File: src/rtl/dmx_pkg.sv
// Shared constants and types for the DMX receive-frame EBR read path.
// No ports. Provides widths, default requester count, requester index
// assignments and the read-tag payload carried down the arbiter pipeline.
package dmx_pkg;

  localparam int unsigned DMX_ADDR_W      = 10;
  localparam int unsigned DMX_DATA_W      = 8;
  localparam int unsigned DMX_BUFFER_SIZE = 513;
  localparam int unsigned DMX_NUM_RD_REQ  = 3;

  // Requester index width covers up to 8 requesters.
  localparam int unsigned DMX_REQ_IDX_W   = 3;

  localparam int unsigned RQ_DMX_OUT      = 0;
  localparam int unsigned RQ_HOST         = 1;
  localparam int unsigned RQ_PATCH        = 2;

  // One in-flight read: valid, out-of-bounds flag, requester index.
  typedef struct packed {
    logic                     valid;
    logic                     oob;
    logic [DMX_REQ_IDX_W-1:0] idx;
  } dmx_rd_tag_t;

endpackage

File: src/rtl/dmx_rr_picker.sv
// Combinational round-robin picker.
// Ports:
//   i_req   - request vector (already gated by the caller)
//   i_ptr   - round-robin pointer, highest priority index
//   o_gnt_c - one-hot grant
//   o_idx_c - binary index of the winner
//   o_any_c - at least one request present
module dmx_rr_picker
  import dmx_pkg::*;
#(
  parameter int unsigned NUM_REQ = DMX_NUM_RD_REQ
) (
  input  logic [NUM_REQ-1:0]       i_req,
  input  logic [DMX_REQ_IDX_W-1:0] i_ptr,
  output logic [NUM_REQ-1:0]       o_gnt_c,
  output logic [DMX_REQ_IDX_W-1:0] o_idx_c,
  output logic                     o_any_c
);

  localparam int unsigned IDX_W  = DMX_REQ_IDX_W;
  localparam int unsigned DIST_W = DMX_REQ_IDX_W + 1;

  logic [DIST_W-1:0] w_dist;
  logic [DIST_W-1:0] w_best_dist;

  // Winner is the requester with the smallest wrapped distance from the pointer.
  always_comb begin
    o_gnt_c     = '0;
    o_idx_c     = '0;
    o_any_c     = 1'b0;
    w_dist      = '0;
    w_best_dist = '1;
    for (int unsigned j = 0; j < NUM_REQ; j++) begin
      if (IDX_W'(j) >= i_ptr) begin
        w_dist = DIST_W'(j) - DIST_W'(i_ptr);
      end else begin
        w_dist = DIST_W'(j) + DIST_W'(NUM_REQ) - DIST_W'(i_ptr);
      end
      if (i_req[j] && (w_dist < w_best_dist)) begin
        w_best_dist = w_dist;
        o_idx_c     = IDX_W'(j);
        o_any_c     = 1'b1;
      end
    end
    if (o_any_c) begin
      o_gnt_c = NUM_REQ'(1) << o_idx_c;
    end
  end

endmodule

File: src/rtl/dmx_ebr_read_arbiter.sv
// Round-robin arbiter sharing EBR read port B among NUM_REQ requesters.
// One read issued per cycle; data returns on a shared rdata bus tagged by a
// per-requester one-cycle rvalid, RD_LATENCY+2 cycles after the grant.
// Optional feature macro: DMX_ARB_BOUNDS_CHECK_EN -- reads at or beyond
// last_byte_count (sampled at grant) return 0 instead of EBR data.
// Ports:
//   clk, rst_n      - clock, asynchronous active-low reset
//   rd_en           - global enable for new grants
//   req, addr       - per-requester request and packed read address
//   gnt             - combinational one-hot grant
//   rvalid, rdata   - registered read return
//   ebr_addr        - registered EBR AddressB
//   ebr_qb          - EBR QB read data
//   last_byte_count - valid length of the last received frame
module dmx_ebr_read_arbiter
  import dmx_pkg::*;
#(
  parameter int unsigned NUM_REQ    = DMX_NUM_RD_REQ,
  parameter int unsigned RD_LATENCY = 1,
  parameter int unsigned ADDR_W     = DMX_ADDR_W,
  parameter int unsigned DATA_W     = DMX_DATA_W
) (
  input  logic                      clk,
  input  logic                      rst_n,
  input  logic                      rd_en,
  input  logic [NUM_REQ-1:0]        req,
  input  logic [NUM_REQ*ADDR_W-1:0] addr,
  output logic [NUM_REQ-1:0]        gnt,
  output logic [NUM_REQ-1:0]        rvalid,
  output logic [DATA_W-1:0]         rdata,
  output logic [ADDR_W-1:0]         ebr_addr,
  input  logic [DATA_W-1:0]         ebr_qb,
  input  logic [ADDR_W-1:0]         last_byte_count
);

  localparam int unsigned IDX_W     = DMX_REQ_IDX_W;
  localparam int unsigned TAG_DEPTH = 1 + RD_LATENCY;

  logic [NUM_REQ-1:0] w_req_gated;
  logic [NUM_REQ-1:0] w_gnt;
  logic [IDX_W-1:0]   w_idx;
  logic               w_any;
  logic [ADDR_W-1:0]  w_sel_addr;
  logic               w_oob;
  dmx_rd_tag_t        w_new_tag;

  logic [IDX_W-1:0]   r_ptr;
  dmx_rd_tag_t        r_tag [TAG_DEPTH];

  // rd_en off blocks new grants only; the tag pipeline keeps draining.
  assign w_req_gated = rd_en ? req : '0;

  dmx_rr_picker #(
    .NUM_REQ (NUM_REQ)
  ) u_picker (
    .i_req   (w_req_gated),
    .i_ptr   (r_ptr),
    .o_gnt_c (w_gnt),
    .o_idx_c (w_idx),
    .o_any_c (w_any)
  );

  assign gnt = w_gnt;

  // Address mux for the winning requester.
  always_comb begin
    w_sel_addr = '0;
    for (int unsigned i = 0; i < NUM_REQ; i++) begin
      if (IDX_W'(i) == w_idx) begin
        w_sel_addr = addr[i*ADDR_W +: ADDR_W];
      end
    end
  end

`ifdef DMX_ARB_BOUNDS_CHECK_EN
  assign w_oob = (w_sel_addr >= last_byte_count);
`else
  logic w_unused_lbc;
  assign w_unused_lbc = ^last_byte_count;
  assign w_oob        = 1'b0;
`endif

  always_comb begin
    w_new_tag       = '0;
    w_new_tag.valid = w_any;
    w_new_tag.oob   = w_any & w_oob;
    w_new_tag.idx   = w_idx;
  end

  // Pointer moves past the winner; ebr_addr holds while idle.
  always_ff @(posedge clk or negedge rst_n) begin
    if (!rst_n) begin
      r_ptr    <= '0;
      ebr_addr <= '0;
    end else if (w_any) begin
      r_ptr    <= (w_idx == IDX_W'(NUM_REQ - 1)) ? '0 : w_idx + IDX_W'(1);
      ebr_addr <= w_sel_addr;
    end
  end

  // Tag stage k is valid k+1 cycles after the grant cycle.
  always_ff @(posedge clk or negedge rst_n) begin
    if (!rst_n) begin
      for (int unsigned i = 0; i < TAG_DEPTH; i++) begin
        r_tag[i] <= '0;
      end
    end else begin
      r_tag[0] <= w_new_tag;
      for (int unsigned i = 1; i < TAG_DEPTH; i++) begin
        r_tag[i] <= r_tag[i-1];
      end
    end
  end

  // Last tag stage lines up with ebr_qb for the same read.
  always_ff @(posedge clk or negedge rst_n) begin
    if (!rst_n) begin
      rvalid <= '0;
      rdata  <= '0;
    end else begin
      rvalid <= r_tag[RD_LATENCY].valid ? (NUM_REQ'(1) << r_tag[RD_LATENCY].idx) : '0;
      if (r_tag[RD_LATENCY].valid) begin
        rdata <= r_tag[RD_LATENCY].oob ? '0 : ebr_qb;
      end
    end
  end

endmodule
File: config.mk
export PLATFORM = ihp-sg13g2
export DESIGN_NAME = dmx_ebr_read_arbiter
export DESIGN_NICKNAME = d
export VERILOG_FILES = /design/src/rtl/dmx_pkg.sv /design/src/rtl/dmx_rr_picker.sv /design/src/rtl/dmx_ebr_read_arbiter.sv
export SDC_FILE = /design/constraint.sdc
export NUM_CORES = 1
export LEC_CHECK = 0
export BUFFER_PORTS_ARGS = -buffer_cell sg13g2_buf_1
export CELL_PAD_IN_SITES_DETAIL_PLACEMENT = 0
export CELL_PAD_IN_SITES_GLOBAL_PLACEMENT = 2
export CORE_MARGIN = 24
export CORE_UTILIZATION = 28
export DETAILED_ROUTE_END_ITERATION = 8
export GPL_TIMING_DRIVEN = 1
export PLACE_DENSITY_LB_ADDON = 0.25
export SLEW_MARGIN = 15
export SYNTH_ARGS = -nofsm -noshare
export SYNTH_HDL_FRONTEND = slang
export SYNTH_SLANG_ARGS = --single-unit
File: constraint.sdc
create_clock -name clk -period 1.22 [get_ports clk]
set_input_delay 0 -clock clk [delete_from_list [all_inputs] [get_ports clk]]
set_output_delay 0 -clock clk [all_outputs]
set_load 0.03 [all_outputs]
==> results.md, run 1 <==
- Top-area cell type share of the netlist area: 63.67%
- Stages on the worst setup path: 5
- Metal3 WL: 2652 um
- Final hold violation count: 0
- Worst Path Class, Setup: reg2out
- Worst-path clk slew: 0.04 ns
- Top Family by Delay on Critical Path: buffers and inverters
- Die height: 137.3 um
- Final setup viols: 0
- MaxCap Viol Count: 0
- Leading area contributor after synthesis: dfrbpq_1
- Post-synthesis cell type count: 18
- Most numerous cell in the Yosys netlist: dfrbpq_1
- Syn-to-layout area delta: 44.72%
- Synth Warn #: 1
- Peak supply drop: 8.441 mV
- Ant diodes: 0
- DIE WIDTH: 137.3 um
- Max Freq: 903.5 MHz
- Metal2 WL: 2866 um
- Clock sinks: 29
- TAP cells: 0
- Metal4 Usage GRT: 0%
- Gr ovfl total: 0
- Mapped Area: 2232 um2
- Max-fanout violation count: 0
- Metal3 GRT Util: 6.945%
- Clock latency on the worst-skew pair: 0.21 ns
- Starting Density: 30.22%
- Placed Cells: 183
- H-tree Lvls: 3
- Nature of the critical path startpoint: flip-flop
- Sequential area share after synthesis: 63.67%
- Leakage: 277.4 nW
- Critical path data required time: 1.22 ns
- Die area: 18840 um2
- Element type at the critical path end: output port
- Share of layout cells above drive strength 1: 6.075%
- Post-synth top cells: 29 x dfrbpq_1, 15 x inv_1, 13 x nand2_1, 11 x a221oi_1, 10 x a22oi_1
- Syn_nets: 162
- RSZ-0062 raised after global routing: no
- Crit-path max FO: 8
- Number of global-route vias before repair: 1269
- CTS Root Cell: buf_4
- Synthesized area per cell: 20.66 um2
- Buf/Inv on CP: 2
- Core Region: 7385 um2
- Routed WL: 5645 um
- Min-Delay Path Depth: 3
- Postcts setup bufs: 0
- CP max stage cell: dfrbpq_1
- # rows: 22
- CTS tree: done
- Largest net degree at the start of global routing: 9
- R2R cell count: 6
- Top FF cell, synth: dfrbpq_1
- Post-route minimum period: 1.107 ns
- Worst-path cell chain: nand2b_1 > a21o_1 > a21oi_1 > buf_2 > buf_1
- GRT Total Usage: 4.266%
- Mapped Cells: 108
- Final clock skew: 0.004267 ns
- Vias post-DR: 1161
- Metal2 Resource Use GR: 10.51%
- #FFs+latches synth: 29
- Gr busiest metal: Metal2
- Slew @ Worst Pin: 0.3249 ns
- Worst slew margin: 87.04%
- Final setup TNS: 0 ns
- Fin crit share: 90.72%
- DR WL Metal4: 120 um
- Num ports: 78
- Initial drt markers: 46
- Final nets: 267
- Final GP Congestion: 0.5294
- Largest cells by area after synthesis: dfrbpq_1 64%, a221oi_1 7.2%, mux2_1 6.5%, a22oi_1 4.9%, nand2_1 4.2%
- Avg WL per Cell: 26.38 um
- CTS max path bufs: 2
- Total CTS buffers: 9
- Pins Over Slew Limit: 0
- Non-filler cells, final: 214
- Detailed-router iteration count before antenna repair: 4
- Drt drc: 0
- Initial antenna violation count: 0
- Hold Crit Class: in2reg
- Global-route wire length before repair: 8697 um
- Routed vias/inst: 5.425
- Data arrival, critical path: 1.11 ns
- Port bufs: 67
- Post-DP HPWL: 4632 um
- Max stage delay on crit path: 0.22 ns
- PD cells: 704.7 nW/um2
- Remaining antenna violation count: 0
- Status: completed
-- path summary, 6_finish.rpt --
check | from | end | slack, ns
max | r_ptr[1]$_DFFE_PN0P_ | gnt[2] | 0.11
min | addr[7] | ebr_addr[7]$_DFFE_PN0P_ | 0.02
max reg2reg | r_ptr[1]$_DFFE_PN0P_ | ebr_addr[3]$_DFFE_PN0P_ | 0.17
min reg2reg | r_tag[5]$_DFF_PN0_ | r_tag[0]$_DFF_PN0_ | 0.19
max in group asynchronous | rst_n | ebr_addr[9]$_DFFE_PN0P_ | 0.84
min in group asynchronous | rst_n | r_ptr[1]$_DFFE_PN0P_ | 0.09
-- through the flow --
stage | instance area (um2) | hold WS [ns] | power (mW) | utilization (%) | setup WS, ns
after detailed placement | 2769 | 0.1730 | 1.763 | 37.49 | 0.1399
final | 3230 | 0.02376 | 2.276 | 43.73 | 0.1132
after floorplan | 2232 | 0.09701 | 1.626 | - | 0.2615
after CTS | 3226 | 0.002332 | 2.303 | 43.69 | 0.01655
after global placement | 2769 | 0.1639 | 1.757 | 37.49 | 0.1580
after global routing | 3230 | 0.0006449 | 2.384 | 43.73 | 0.01375
-- routing by layer --
metal,part of all wire [%],up-vias
Metal1,-,623
Metal2,51,505
Metal3,47,30
Metal4,2.1,3
Metal5,0.11,-
-- tightest hold or removal path, stage by stage --
cell	delay, ns
buf_1	0.05
a221oi_1	0.07
a22oi_1	0.05
-- state kept, by name, summed over array words and instances (netlist names) --
signal    flops
ebr_addr     10
rdata         8
r_tag         6
rvalid        3
r_ptr         2
-- cells by family (layout without fill, tap and decap cells) --
group / after synthesis / after routing / synth area share (%)
AO/OA/AOI/OAI: 28 / 28 / 15.35
buffers and inverters: 21 / 127 / 6.099
flip-flops: 29 / 29 / 63.67
multiplexers: 8 / 8 / 6.505
AND/OR/NAND/NOR: 22 / 22 / 8.375
-- layout by cell type, fill, tap and decap left out --
cell,Yosys,layout
buf_1,3,77
dfrbpq_1,29,29
dlygate4sd3_1,0,19
inv_1,15,18
nand2_1,13,13
a221oi_1,11,11
a22oi_1,10,10
buf_4,1,9
mux2_1,8,8
buf_2,2,4
a21o_1,3,3
o21ai_1,3,3
nand2b_1,2,2
and3_1,2,2
nor3_1,2,2
a21oi_1,1,1
or2_1,1,1
nand3b_1,1,1
nand3_1,1,1
-- layout make-up --
| cell class | instances | area, um2 |
|---|---|---|
| Sequential cell | 29 | 1421 |
| Timing Repair Buffer | 100 | 905.4 |
| Multi-Input combinational cell | 58 | 675.0 |
| Clock buffer | 9 | 130.6 |
| Inverter | 15 | 81.65 |
| Clock inverter | 3 | 16.33 |
| Fill cell | 457 | 4155 |
-- power by group --
group	switching, mW	internal [mW]
clock network	0.217	0.276
logic	0.207	0.147
registers	0.0329	1.39
total	0.458	1.82
-- repair_timing --
item / CTS / global route
resized for setup: 0 / 2
hold endpoints to repair: 18 / 0
setup endpoints to repair: 0 / 2
hold buffers: 19 / 0
(Power assumes the default switching activity.)
==> inputs of run 2 (changes only) <==
- ABC_AREA: not set -> 1
- CORE_UTILIZATION: 28 -> 30
==> run 2 against run 1 <==
  * Total power rose by 12%
  * Clock power rose by 3%
  * Register-to-register slack got worse by 0.04 ns
  * Largest power group unchanged
  * Clock skew barely moved
  * Synthesized area rose by 27%
  * Sequential power rose by 3%
  * Critical path depth rose by 2
  * Global-route usage fell by 0.064 points
  * Largest cell class unchanged
  * Die area rose by 12%
  * First-iteration DRC count rose by 80%
==> results.md, run 2 <==
- Max Freq: 910.1 MHz
- Leading area contributor after synthesis: dfrbpq_1
- Die area: 21030 um2
- Avg WL per Cell: 24.68 um
- Hold Crit Class: in2reg
- Synth Warn #: 1
- Fin crit share: 90.06%
- Sequential area share after synthesis: 50.32%
- DIE WIDTH: 145.0 um
- Final hold violation count: 0
- #FFs+latches synth: 29
- Top FF cell, synth: dfrbpq_1
- Element type at the critical path end: output port
- Initial drt markers: 83
- Max reg flops: 10
- # rows: 25
- Final nets: 303
- Number of global-route vias before repair: 1386
- MaxCap Viol Count: 0
- Syn_nets: 205
- H-tree Lvls: 3
- PD cells: 709.5 nW/um2
- Drt drc: 0
- Core Region: 9163 um2
- CTS max path bufs: 2
- Largest registers: ebr_addr x10, rdata x8, r_tag x6
- Post-DP HPWL: 5070 um
- Data arrival, critical path: 1.10 ns
- Routed WL: 6171 um
- Mapped Area: 2823 um2
- Slew @ Worst Pin: 0.2113 ns
- Initial antenna violation count: 0
- Xor/xnor share of the synthesized area: 0.5141%
- Vias post-DR: 1218
- Max stage delay on crit path: 0.21 ns
- Clock sinks: 29
- Nature of the critical path startpoint: flip-flop
- Non-filler cells, final: 250
- Final setup TNS: 0 ns
- Most numerous cell in the Yosys netlist: nand2_2
- Largest cells by area after synthesis: dfrbpq_1 50%, nand2_2 12%, nand3_1 6.4%, nor2_2 5.4%, mux2_1 5.1%
- Leakage: 365.1 nW
- Largest net degree at the start of global routing: 9
- Total CTS buffers: 9
- Ant diodes: 0
- Post-route minimum period: 1.099 ns
- Metal3 GRT Util: 7.051%
- CP Capture Point: gnt[1]
- Peak supply drop: 5.739 mV
- Metal2 Resource Use GR: 10.09%
- Largest family of logic cells by synthesized area: simple AND/OR/NAND/NOR gates
- Die height: 145.0 um
- Metal4 Usage GRT: 0%
- Filler cell count: 610
- Top-area cell type share of the netlist area: 50.32%
- Status: completed
- Post-synthesis mux area share: 5.141%
- Mapped Cells: 151
- Clock latency on the worst-skew pair: 0.22 ns
- Final GP Congestion: 0.5531
- R2R cell count: 11
- Share of layout cells above drive strength 1: 29.60%
- Flop2flop setup slack: 0.13 ns
- Max-fanout violation count: 0
- GRT Total Usage: 4.202%
- Pwr Total: 2.541 mW
- Remaining antenna violation count: 0
- Global-route wire length before repair: 9360 um
- Gr busiest metal: Metal2
- Final setup viols: 0
- Routed vias/inst: 4.872
- Starting Density: 30.81%
- Pins Over Slew Limit: 0
- Critical path data required time: 1.22 ns
- CTS Root Cell: buf_4
- Gr ovfl total: 0
- Placed Cells: 226
- Post-synth top cells: 30 x nand2_2, 29 x dfrbpq_1, 20 x nand3_1, 14 x nor2_2
- Port bufs: 67
- FF-to-FF End: ebr_addr[9]$_DFFE_PN0P_
- Crit-path max FO: 5
- DR WL Metal4: 24 um
- Worst Path Class, Setup: reg2out
- Metal2 WL: 3247 um
- CP max stage cell: dfrbpq_1
- Synthesized area per cell: 18.70 um2
- Num ports: 78
- Most common cell after layout, fill and taps aside: buf_1
- Detailed-router iteration count before antenna repair: 4
- Worst-path clk slew: 0.04 ns
- Syn-to-layout area delta: 26.86%
- Compound-gate portion of the synthesized area: 1.414%
- Most frequent cells in the layout: 81 x buf_1, 30 x nand2_2, 29 x dfrbpq_1
- Simple-Gate Fraction of Synth Area: 34.58%
- CP Launch Point: r_ptr[1]$_DFFE_PN0P_
- Worst-path cell chain: inv_4 > nand2_2 > a21oi_2 > inv_1 > buf_1 > nor2_2 > buf_2
- RSZ-0062 raised after global routing: no
- Biggest register: ebr_addr
- CTS tree: done
- Worst R2R Start: r_ptr[1]$_DFFE_PN0P_
- Post-synthesis cell type count: 21
- TAP cells: 0
- Metal3 WL: 2899 um
- Worst slew margin: 91.57%
- Final clock skew: 0.004432 ns
run 2: cell count changes after synthesis, moves of 2 or more:
cell      change
buf_2         -2
buf_8         +4
nand3_1      +19
nor2_2       +14
a22oi_1      -10
a221oi_1     -11
o21ai_1       -3
nand2b_1      +8
inv_1        -11
inv_4         +2
buf_1         -2
nand2_2      +30
nand2_1       -6
nor2b_2      +10
run 2: how the worst min path moves through the flow:
| stage | depth (start not counted) | slack, ns | from | end |
|---|---|---|---|---|
| 2_1_floorplan | 0 | 0.1 | rst_n | ebr_addr[0]$_DFFE_PN0P_ |
| 3_3_place_gp | 0 | 0.18 | r_tag[5]$_DFF_PN0_ | r_tag[0]$_DFF_PN0_ |
| 3_5_place_dp | 0 | 0.19 | r_tag[6]$_DFF_PN0_ | r_tag[1]$_DFF_PN0_ |
| 4_1_cts | 5 | 0.03 | addr[5] | ebr_addr[5]$_DFFE_PN0P_ |
| 5_1_grt | 5 | 0.02 | addr[16] | ebr_addr[6]$_DFFE_PN0P_ |
| 6_report | 5 | 0.03 | addr[16] | ebr_addr[6]$_DFFE_PN0P_ |
run 2: kinds of logic (layout without fill, tap and decap cells):
kind of cell	count (synthesis)	after routing
buffers and inverters	15	114
flip-flops	29	29
AO/OA/AOI/OAI	3	3
AND/OR/NAND/NOR	95	95
multiplexers	8	8
XOR/XNOR	1	1
run 2: timing repair:
action                                 4_1_cts  5_1_grt
setup endpoints to repair                    0        2
gates resized for setup                      0        2
hold buffers                                 8        0
endpoints found under the hold margin        8        0
setup buffers                                0        4
run 2: worst max-delay path: cells and delay by family, from the launching register on:
kind	cells	cell delay, ns
flops	1	0.21
simple gates	2	0.16
compound gates	1	0.14
buf+inv	4	0.36
run 2: per-stage QoR:
stage / area [um2] / setup WS [ns] / hold slack [ns] / util [%]
after floorplan: 2823 / 0.2049 / 0.09701 / -
after global placement: 3271 / 0.1458 / 0.1846 / 35.70
after detailed placement: 3271 / 0.1427 / 0.1863 / 35.70
after CTS: 3549 / 0.003542 / 0.02723 / 38.73
after global routing: 3582 / 0.0003649 / 0.02498 / 39.09
final: 3582 / 0.1212 / 0.03329 / 39.09
run 2: layer usage:
layer,vias to the layer above,part of all wire (%)
Metal3,5,47
Metal4,0,0.39
Metal5,-,0
Metal2,513,53
Metal1,700,-
run 2: area by class of cell:
cell class / count / area [um2] / area share (%)
multi-input cells: 107 / 1176 / 32.83
clock inverters: 3 / 16.33 / 0.4559
clock buffers: 9 / 130.6 / 3.647
inverters: 7 / 50.80 / 1.418
repair buffers: 95 / 787.5 / 21.99
flip-flops and latches: 29 / 1421 / 39.67
run 2: report_power, final:
group / total (mW) / switching, mW / internal, mW
registers: 1.48 / 0.0382 / 1.44
logic: 0.553 / 0.316 / 0.237
clock network: 0.509 / 0.232 / 0.276
